`config.mk`:
```
export PLATFORM = ihp-sg13g2
export DESIGN_NAME = decode_stage
export DESIGN_NICKNAME = d
export VERILOG_FILES = /design/src/rtl/decode_stage.sv
export SDC_FILE = /design/constraint.sdc
export NUM_CORES = 1
export LEC_CHECK = 0
export BUFFER_PORTS_ARGS = -buffer_cell sg13g2_buf_2
export CORE_UTILIZATION = 25
export DETAILED_ROUTE_END_ITERATION = 10
export PLACE_DENSITY_LB_ADDON = 0.05
export SLEW_MARGIN = 15
export SYNTH_ARGS = -nofsm -noshare
export SYNTH_HDL_FRONTEND = slang
export SYNTH_SLANG_ARGS = --single-unit
```
`constraint.sdc`:
```
create_clock -name clk -period 3.82 [get_ports clk]
set_input_delay 0.764 -clock clk [delete_from_list [all_inputs] [get_ports clk]]
set_output_delay 0.764 -clock clk [all_outputs]
set_load 0.1 [all_outputs]
```
`src/rtl/decode_stage.sv`:
```
// rtl/decode_stage.sv - registered RV64I integer decode stage with decoded-bundle buffer
//
// Decodes OP, OP-IMM, OP-32, OP-IMM-32 and LUI into ALU control plus a
// sign-extended immediate, then queues the decoded bundle in a DEPTH-entry FIFO
// that absorbs execute back-pressure.
//
// Ports:
//   clk, reset            clock, synchronous active-high reset
//   flush                 drop buffered bundles and the concurrent input
//   in_valid/in_ready     fetch handshake; in_instr, in_pc carry the instruction
//   out_valid/out_ready   execute handshake; out_* describe the head bundle
//   out_aluop             0 ADD,1 SUB,2 XOR,3 OR,4 AND,5 SLL,6 SRL,7 SRA,8 SLT,9 SLTU,10 PASSB
//   illegal_cnt           saturating count of accepted illegal instructions
module decode_stage #(
  parameter int XLEN            = 64,
  parameter int DEPTH           = 2,
  parameter int ENABLE_WORD_OPS = 1,
  parameter int CNT_W           = 16
) (
  input  logic             clk,
  input  logic             reset,
  input  logic             flush,
  input  logic             in_valid,
  output logic             in_ready,
  input  logic [31:0]      in_instr,
  input  logic [XLEN-1:0]  in_pc,
  output logic             out_valid,
  input  logic             out_ready,
  output logic [XLEN-1:0]  out_pc,
  output logic [4:0]       out_rd,
  output logic [4:0]       out_rs1,
  output logic [4:0]       out_rs2,
  output logic [XLEN-1:0]  out_imm,
  output logic [3:0]       out_aluop,
  output logic             out_alusrc,
  output logic             out_word,
  output logic             out_reg_write,
  output logic             out_illegal,
  output logic [CNT_W-1:0] illegal_cnt
);

  localparam int PW = (DEPTH > 1) ? $clog2(DEPTH) : 1;
  localparam int CW = $clog2(DEPTH + 1);

  localparam logic [3:0] OP_ADD = 4'd0, OP_SUB = 4'd1, OP_XOR = 4'd2, OP_OR = 4'd3,
                         OP_AND = 4'd4, OP_SLL = 4'd5, OP_SRL = 4'd6, OP_SRA = 4'd7,
                         OP_SLT = 4'd8, OP_SLTU = 4'd9, OP_PASSB = 4'd10;

  typedef struct packed {
    logic [XLEN-1:0] pc;
    logic [4:0]      rd;
    logic [4:0]      rs1;
    logic [4:0]      rs2;
    logic [XLEN-1:0] imm;
    logic [3:0]      aluop;
    logic            alusrc;
    logic            word;
    logic            reg_write;
    logic            illegal;
  } bundle_t;

  bundle_t          mem_q [DEPTH];
  bundle_t          mem_d [DEPTH];
  logic [PW-1:0]    wr_ptr_q, wr_ptr_d, rd_ptr_q, rd_ptr_d;
  logic [CW-1:0]    count_q, count_d;
  logic [CNT_W-1:0] illegal_cnt_q, illegal_cnt_d;
  bundle_t          dec;
  logic             push, pop;

  function automatic logic [PW-1:0] wrap_inc(input logic [PW-1:0] p);
    return (p == PW'(DEPTH - 1)) ? '0 : p + PW'(1);
  endfunction

  // Combinational decode of the incoming instruction.
  always_comb begin
    logic [6:0]  opcode;
    logic [2:0]  funct3;
    logic [6:0]  funct7;
    logic [63:0] imm_i, imm_u;
    logic        bad;
    dec     = '0;
    opcode  = in_instr[6:0];
    funct3  = in_instr[14:12];
    funct7  = in_instr[31:25];
    // Build immediates at 64 bits and truncate, so XLEN=32 needs no special case.
    imm_i   = {{52{in_instr[31]}}, in_instr[31:20]};
    imm_u   = {{32{in_instr[31]}}, in_instr[31:12], 12'b0};
    bad     = 1'b0;
    dec.pc  = in_pc;
    dec.rd  = in_instr[11:7];
    dec.rs1 = in_instr[19:15];
    dec.rs2 = in_instr[24:20];
    dec.aluop = OP_ADD;
    case (opcode)
      7'b0110011: begin
        if (funct7 == 7'b0000000) begin
          case (funct3)
            3'b000:  dec.aluop = OP_ADD;
            3'b001:  dec.aluop = OP_SLL;
            3'b010:  dec.aluop = OP_SLT;
            3'b011:  dec.aluop = OP_SLTU;
            3'b100:  dec.aluop = OP_XOR;
            3'b101:  dec.aluop = OP_SRL;
            3'b110:  dec.aluop = OP_OR;
            default: dec.aluop = OP_AND;
          endcase
        end else if (funct7 == 7'b0100000 && funct3 == 3'b000) dec.aluop = OP_SUB;
        else if (funct7 == 7'b0100000 && funct3 == 3'b101) dec.aluop = OP_SRA;
        else bad = 1'b1;
      end
      7'b0010011: begin
        dec.alusrc = 1'b1;
        dec.imm    = imm_i[XLEN-1:0];
        case (funct3)
          3'b000: dec.aluop = OP_ADD;
          3'b010: dec.aluop = OP_SLT;
          3'b011: dec.aluop = OP_SLTU;
          3'b100: dec.aluop = OP_XOR;
          3'b110: dec.aluop = OP_OR;
          3'b111: dec.aluop = OP_AND;
          3'b001: begin
            if (in_instr[31:26] == 6'b000000) dec.aluop = OP_SLL;
            else bad = 1'b1;
          end
          default: begin
            if (in_instr[31:26] == 6'b000000) dec.aluop = OP_SRL;
            else if (in_instr[31:26] == 6'b010000) begin
              // Strip the funct6 marker so the immediate is the bare shamt.
              dec.aluop = OP_SRA;
              dec.imm   = XLEN'(in_instr[25:20]);
            end else bad = 1'b1;
          end
        endcase
      end
      7'b0111011: begin
        dec.word = 1'b1;
        if (ENABLE_WORD_OPS == 0) bad = 1'b1;
        else if (funct7 == 7'b0000000 && funct3 == 3'b000) dec.aluop = OP_ADD;
        else if (funct7 == 7'b0100000 && funct3 == 3'b000) dec.aluop = OP_SUB;
        else if (funct7 == 7'b0000000 && funct3 == 3'b001) dec.aluop = OP_SLL;
        else if (funct7 == 7'b0000000 && funct3 == 3'b101) dec.aluop = OP_SRL;
        else if (funct7 == 7'b0100000 && funct3 == 3'b101) dec.aluop = OP_SRA;
        else bad = 1'b1;
      end
      7'b0011011: begin
        dec.word   = 1'b1;
        dec.alusrc = 1'b1;
        dec.imm    = imm_i[XLEN-1:0];
        if (ENABLE_WORD_OPS == 0) bad = 1'b1;
        else if (funct3 == 3'b000) dec.aluop = OP_ADD;
        else if (funct7 == 7'b0000000 && funct3 == 3'b001) dec.aluop = OP_SLL;
        else if (funct7 == 7'b0000000 && funct3 == 3'b101) dec.aluop = OP_SRL;
        else if (funct7 == 7'b0100000 && funct3 == 3'b101) begin
          dec.aluop = OP_SRA;
          dec.imm   = XLEN'(in_instr[24:20]);
        end else bad = 1'b1;
      end
      7'b0110111: begin
        dec.aluop  = OP_PASSB;
        dec.alusrc = 1'b1;
        dec.imm    = imm_u[XLEN-1:0];
      end
      default: bad = 1'b1;
    endcase
    if (bad) begin
      dec.aluop  = OP_ADD;
      dec.alusrc = 1'b0;
      dec.word   = 1'b0;
      dec.imm    = '0;
    end
    dec.illegal   = bad;
    dec.reg_write = !bad && (dec.rd != 5'd0);
  end

  // Full is judged on the registered count, so a pop never re-opens accept in the same cycle.
  assign in_ready  = (count_q != CW'(DEPTH));
  assign out_valid = (count_q != '0);
  assign push      = in_valid && in_ready && !flush;
  assign pop       = out_valid && out_ready && !flush;

  always_comb begin
    for (int i = 0; i < DEPTH; i++) mem_d[i] = mem_q[i];
    wr_ptr_d      = wr_ptr_q;
    rd_ptr_d      = rd_ptr_q;
    count_d       = count_q;
    illegal_cnt_d = illegal_cnt_q;
    if (flush) begin
      wr_ptr_d = '0;
      rd_ptr_d = '0;
      count_d  = '0;
    end else begin
      if (push) begin
        mem_d[wr_ptr_q] = dec;
        wr_ptr_d        = wrap_inc(wr_ptr_q);
        if (dec.illegal && illegal_cnt_q != {CNT_W{1'b1}})
          illegal_cnt_d = illegal_cnt_q + CNT_W'(1);
      end
      if (pop) rd_ptr_d = wrap_inc(rd_ptr_q);
      if (push && !pop) count_d = count_q + CW'(1);
      else if (pop && !push) count_d = count_q - CW'(1);
    end
  end

  always_ff @(posedge clk) begin
    if (reset) begin
      for (int i = 0; i < DEPTH; i++) mem_q[i] <= '0;
      wr_ptr_q      <= '0;
      rd_ptr_q      <= '0;
      count_q       <= '0;
      illegal_cnt_q <= '0;
    end else begin
      for (int i = 0; i < DEPTH; i++) mem_q[i] <= mem_d[i];
      wr_ptr_q      <= wr_ptr_d;
      rd_ptr_q      <= rd_ptr_d;
      count_q       <= count_d;
      illegal_cnt_q <= illegal_cnt_d;
    end
  end

  assign out_pc        = mem_q[rd_ptr_q].pc;
  assign out_rd        = mem_q[rd_ptr_q].rd;
  assign out_rs1       = mem_q[rd_ptr_q].rs1;
  assign out_rs2       = mem_q[rd_ptr_q].rs2;
  assign out_imm       = mem_q[rd_ptr_q].imm;
  assign out_aluop     = mem_q[rd_ptr_q].aluop;
  assign out_alusrc    = mem_q[rd_ptr_q].alusrc;
  assign out_word      = mem_q[rd_ptr_q].word;
  assign out_reg_write = mem_q[rd_ptr_q].reg_write;
  assign out_illegal   = mem_q[rd_ptr_q].illegal;
  assign illegal_cnt   = illegal_cnt_q;

endmodule

```
==> results of run 1 <==
routing by layer:
layer / global-route usage / routed length (um)
Metal2: 0.154 / 31800
Metal3: 0.117 / 29200
Metal4: 0 / 184
Metal5: 0 / 0
path summary, 6_finish.rpt:
path	depth (start not counted)	slack, ps	endpoint	start
worst min-delay path	2	290	mem_q[0][18]	mem_q[0][18]
worst max-delay path	6	950	out_pc[15]	flop
worst min register to register	2	290	mem_q[0][18]	mem_q[0][18]
worst max register to register	8	1600	mem_q[1][94]	count_q[0]
stage by stage:
stage	util	hold WS, ps	setup WS, ps
5_1_grt	0.323	302	722
6_report	0.323	290	949
2_1_floorplan	-	266	1390
3_3_place_gp	0.298	283	955
4_1_cts	0.323	291	824
3_5_place_dp	0.298	284	915
cells in the mapped netlist, drive strengths merged:
library cell	number	area, um2
and2	33	299
or3	6	78.0
xnor2	2	29.0
buf	151	1320
nor3	18	171
a221oi	4	58.1
a22oi	3	32.5
or4	8	120
a21o	22	279
mux2	126	2290
nand3b	3	38.1
xor2	2	29.0
nand3	11	99.8
inv	12	68.9
o21ai	66	599
and4	5	72.6
and3	5	63.5
nor2	32	232
nand2	357	2590
a21oi	223	2020
or2	3	27.2
nand4	11	120
dfrbpq	259	12700
tiehi	1	7.26
nor4	6	98.0
nor2b	14	127
nand2b	8	78.0
cell type report:
cell class                      instances  area share
Clock buffer                           50      0.0756
Timing Repair Buffer                  414       0.118
Inverter                               12     0.00230
Sequential cell                       259       0.423
Tie cell                              259      0.0627
Multi-Input combinational cell        968       0.319
registers in the layout (all words and copies together) (netlist names), named ones only:
register / cells
count_q: 2
illegal_cnt: 16
mem_q: 238
rd_ptr_q: 1
wr_ptr_q: 1
critical path: cells and delay by family (launching register included):
family	cells	cell delay (ps)
buffers and inverters	5	1250
multiplexers	1	250
flip-flops	1	320
kinds of logic after synthesis:
group / after synthesis / synth area share
AOI/OAI and AO/OA: 318 / 0.127
xor gates and xnor gates: 4 / 0.00246
buffers and inverters: 163 / 0.0588
DFF: 259 / 0.537
muxes: 126 / 0.0967
other: 1 / 0.000307
and+or+nand+nor: 520 / 0.178
where the power goes:
group	switching (mW)	internal, mW
clock network	0.938	1.90
logic	0.410	0.141
registers	0.0242	3.77
placed cells by master (no fill, tap or decap):
cell        n
tiehi     259
dfrbpq_1  259
nand2b_1    7
and3_1      5
nand3_1    11
nor2_1     32
nor3_1     17
nor4_1      3
nand2_1   357
and2_1     33
nor4_2      3
or2_1       3
nand3b_1    3
a22oi_1     3
or3_2       1
buf_1     136
or4_1       6
inv_2       2
nor2b_1    14
nand4_1    11
nor3_2      1
a21oi_1   223
buf_2     275
a21o_1     22
or4_2       2
xor2_1      2
nand2b_2    1
or3_1       5
inv_1      10
o21ai_1    66
mux2_1    126
buf_4       3
a221oi_1    4
xnor2_1     2
buf_16     50
and4_1      5
==> results.sh, run 1 <==
export IMPL_layout_drive_gt1_share=0.172
export IMPL_setup_repair_after_global_routing_missed_its_margin="false"
export IMPL_sequential_cell_area_um2=12700
export IMPL_firstDrtPassIters=4
export IMPL_clock_tree_htree_level_count=3
export IMPL_synthesis_area_um2=23600
export IMPL_antennaDiodeCount=0
export IMPL_grt_util_all_layers=0.0670
export IMPL_final_nets=2057
export IMPL_final_setup_viol_count=0
export IMPL_leakage_nw=4050
export IMPL_post_drt_via_cell_ratio=5.41
export IMPL_design_core_area_um2=92900
export IMPL_multiInputGateArea_um2=9550
export IMPL_power_density_cell_area_nw_per_um2=240
export IMPL_dp_hpwl_um=47900
export IMPL_post_cts_repair_setup_buffers=0
export IMPL_clk_pin_slew_ps=30
export IMPL_seq_area_frac_synth=0.537
export IMPL_power_ir_vdd_worst_v=0.00345
export IMPL_overall_die_area_um2=117000
export IMPL_critical_path_max_fanout=8
export IMPL_first_global_vias=11449
export IMPL_synthesis_area_per_instance_um2=17.0
export IMPL_grt_overflow_total=0
export IMPL_worst_pin_slew_ps=663
export IMPL_place_gp_congestion=0.491
export IMPL_fmax_mhz=348
export IMPL_cp_data_arrival_time_ps=2110
export IMPL_postSynthRegisterBits=259
export IMPL_cts_repair_resize_count=0
export IMPL_min_path_type="reg2reg"
export IMPL_outcome="finished, final reports clean"
export IMPL_cts_tree="built"
export IMPL_clkLatencyLatePin_ps=280
export IMPL_max_cap_violations=0
export IMPL_ctsRootBufferMaster="buf_16"
export IMPL_fillers=6232
export IMPL_tap_cell_count=0
export IMPL_cts_buffers_inserted=42
export IMPL_critPathKind="reg2out"
export IMPL_slew_viol_final=0
export IMPL_synthesis_yosys_warnings=1
export IMPL_path_common_cell="buf_1"
export IMPL_grt_max_degree=9
export IMPL_synth_distinct_cells=36
export IMPL_worst_setup_path_start_kind="flop"
export IMPL_dpl_cell_area_um2=27700
export IMPL_via_count=10615
export IMPL_die_w_um=342
export IMPL_number_of_placed_instances_with_taps_included=1912
export IMPL_critical_path_cell_chain="buf_2 -> buf_1 -> buf_1 -> buf_1 -> mux2_1 -> buf_2"
export IMPL_slowest_stage="dfrbpq_1"
export IMPL_final_hold_viol_count=0
export IMPL_timing_critical_path_required_ps=3060
export IMPL_cts_sinks=259
export IMPL_largest_clock_skew_in_the_final_design_ps=6.69
export IMPL_period_needed_ps=2870
export IMPL_fanout_violations=0
export IMPL_die_y_um=342
export IMPL_routed_wire_length_per_instance_um=31.2
export IMPL_ios=270
export IMPL_critPathCaptureType="output port"
export IMPL_initial_core_util=0.254
export IMPL_postRouteAntennaNets=0
export IMPL_hold_buffers=0
export IMPL_final_total_negative_setup_slack_ps=0
export IMPL_power_total_mw=7.19
export IMPL_rows=80
export IMPL_initial_antenna_violation_count=0
export IMPL_place_port_buffers=269
export IMPL_route_final_wire_length_um=61200
export IMPL_final_area_um2=30000
export IMPL_maxSlewHeadroom=0.735
export IMPL_number_of_standard_cells_after_synthesis=1391
export IMPL_grt_first_pass_wirelength_um=89100
export IMPL_crit_path_max_incr_delay_ps=320
export IMPL_drc_violations_left=0
export IMPL_area_growth_pct=26.8
export IMPL_drt_initial_drc_count=334
export IMPL_stdcell_count=1962
export IMPL_timing_final_crit_share=0.751
export IMPL_cts_max_path_buffers=3
(Power assumes the default switching activity.)
==> run 2, diff against run 1 <==
==> constraint.sdc (replaced) <==
create_clock -name clk -period 2.5 [get_ports clk]
set_input_delay 0.5 -clock clk [delete_from_list [all_inputs] [get_ports clk]]
set_output_delay 0.5 -clock clk [all_outputs]
set_load 0.1 [all_outputs]
==> run 2 against run 1 <==
  * Sequential power up 53%
  * Power up 53%
  * Flip-flop and latch count unchanged
  * Clock skew down 3.0 ps
  * Clock power up 52%
  * Highest routed layer unchanged
==> results.sh, run 2 (synthesis results as in run 1) <==
export IMPL_timing_critical_path_required_ps=2000
export IMPL_die_w_um=342
export IMPL_min_path_type="reg2reg"
export IMPL_rows=80
export IMPL_p_comb_frac=0.078
export IMPL_leakage_nw=4050
export IMPL_antennaDiodeCount=0
export IMPL_power_density_cell_area_nw_per_um2=363
export IMPL_cts_buffers_inserted=42
export IMPL_design_core_area_um2=92900
export IMPL_timing_final_crit_share=0.912
export IMPL_place_port_buffers=269
export IMPL_fmax_mhz=439
export IMPL_cell_internal_power_mw=8.89
export IMPL_critical_path_max_fanout=8
export IMPL_multiInputGateArea_um2=9550
export IMPL_critPathKind="reg2out"
export IMPL_layout_drive_gt1_share=0.179
export IMPL_ff2ff_path_depth=9
export IMPL_final_total_negative_setup_slack_ps=0
export IMPL_tap_cell_count=0
export IMPL_place_gp_congestion=0.492
export IMPL_route_final_wire_length_um=61600
export IMPL_p_clk_frac=0.394
export IMPL_r2r_start="count_q[0]"
export IMPL_cp_data_arrival_time_ps=1780
export IMPL_dp_hpwl_um=48300
export IMPL_final_area_um2=30200
export IMPL_power_total_mw=11.0
export IMPL_final_nets=2080
export IMPL_drt_initial_drc_count=363
export IMPL_sw_pwr_mw=2.08
export IMPL_grt_util_all_layers=0.0674
export IMPL_r2r_end="mem_q[0][98]"
export IMPL_dpl_cell_area_um2=28000
export IMPL_cts_max_path_buffers=3
export IMPL_slew_viol_final=0
export IMPL_overall_die_area_um2=117000
export IMPL_grt_first_pass_wirelength_um=89500
export IMPL_worst_setup_path_start_kind="flop"
export IMPL_power_ir_vdd_worst_v=0.0204
export IMPL_final_setup_viol_count=0
export IMPL_maxSlewHeadroom=0.834
export IMPL_drc_violations_left=0
export IMPL_ios=270
export IMPL_cts_sinks=259
export IMPL_post_drt_via_cell_ratio=5.41
export IMPL_post_cts_repair_setup_buffers=0
export IMPL_clkLatencyLatePin_ps=270
export IMPL_grt_max_degree=9
export IMPL_worst_pin_slew_ps=417
export IMPL_hold_buffers=0
export IMPL_first_global_vias=11768
export IMPL_largest_clock_skew_in_the_final_design_ps=3.67
export IMPL_postRouteAntennaNets=0
export IMPL_clock_tree_htree_level_count=3
export IMPL_seq_power_share=0.528
export IMPL_die_y_um=342
export IMPL_layout_cells_most_common="nand2_1"
export IMPL_crit_path_end="out_imm[19]"
export IMPL_critPathCaptureType="output port"
export IMPL_fillers=6180
export IMPL_max_cap_violations=0
export IMPL_sequential_cell_area_um2=12700
export IMPL_firstDrtPassIters=4
export IMPL_cts_repair_resize_count=0
export IMPL_switching_share=0.190
export IMPL_post_layout_util=0.326
export IMPL_final_cell_mix="nand2_1, buf_2, dfrbpq_1, tiehi, a21oi_1"
export IMPL_via_count=10738
export IMPL_area_growth_pct=27.9
export IMPL_max_flop_register="mem_q"
export IMPL_r2r_slack_ps=690
export IMPL_grt_overflow_total=0
export IMPL_ctsRootBufferMaster="buf_16"
export IMPL_routed_wire_length_per_instance_um=31.0
export IMPL_fanout_violations=0
export IMPL_cts_tree="built"
export IMPL_fin_worst_hold_slack_ps=294
export IMPL_largest_register_ffs=238
export IMPL_clk_pin_slew_ps=30
export IMPL_initial_core_util=0.254
export IMPL_final_hold_viol_count=0
export IMPL_initial_antenna_violation_count=0
export IMPL_outcome="finished, final reports clean"
export IMPL_worstHoldPathCells=2
export IMPL_period_needed_ps=2280
export IMPL_setup_repair_after_global_routing_missed_its_margin="false"
[run 2: routing by layer]
metal / share of wire / global-route usage / routed length, um
Metal3: 0.48 / 0.120 / 29800
Metal2: 0.51 / 0.152 / 31600
Metal5: 0 / 0 / 0
Metal4: 0.0025 / 0 / 156
[run 2: critical path: stages (launching register included)]
cell	delay [ps]
dfrbpq_1	260
buf_2	200
buf_1	270
buf_1	320
mux2_1	250
buf_2	200
[run 2: area by class of cell]
cell class | instances | area share
inverter | 12 | 0.00228
multi-input combinational | 968 | 0.316
sequential | 259 | 0.420
tie | 259 | 0.0622
timing repair buffer | 437 | 0.125
clock buffer | 50 | 0.0750
[run 2: worst min path at each step]
stage | start | end | slack, ps
final | mem_q[1][19] | mem_q[1][19] | 290
after global placement | mem_q[0][112] | mem_q[0][112] | 280
after floorplan | mem_q[0][18] | mem_q[0][18] | 270
after global routing | mem_q[1][116] | mem_q[1][116] | 310
after CTS | mem_q[1][19] | mem_q[1][19] | 300
after detailed placement | mem_q[0][106] | mem_q[0][106] | 290
[run 2: per-stage QoR]
step           setup slack [ps]  cells
3_5_place_dp                279   1935
6_report                    220   1985
3_3_place_gp                327   1935
5_1_grt                    16.9   1985
2_1_floorplan               339   1649
4_1_cts                    77.6   1985
[run 2: power by group through the flow]
stage          sequential, mW  combinational, mW  clock [mW]
6_report                 5.79              0.853        4.33
5_1_grt                  5.80              0.933        4.57
4_1_cts                  5.79              0.870        4.39
3_5_place_dp             5.84              0.868           0
3_3_place_gp             5.84              0.872           0
2_1_floorplan            5.83              0.589           0
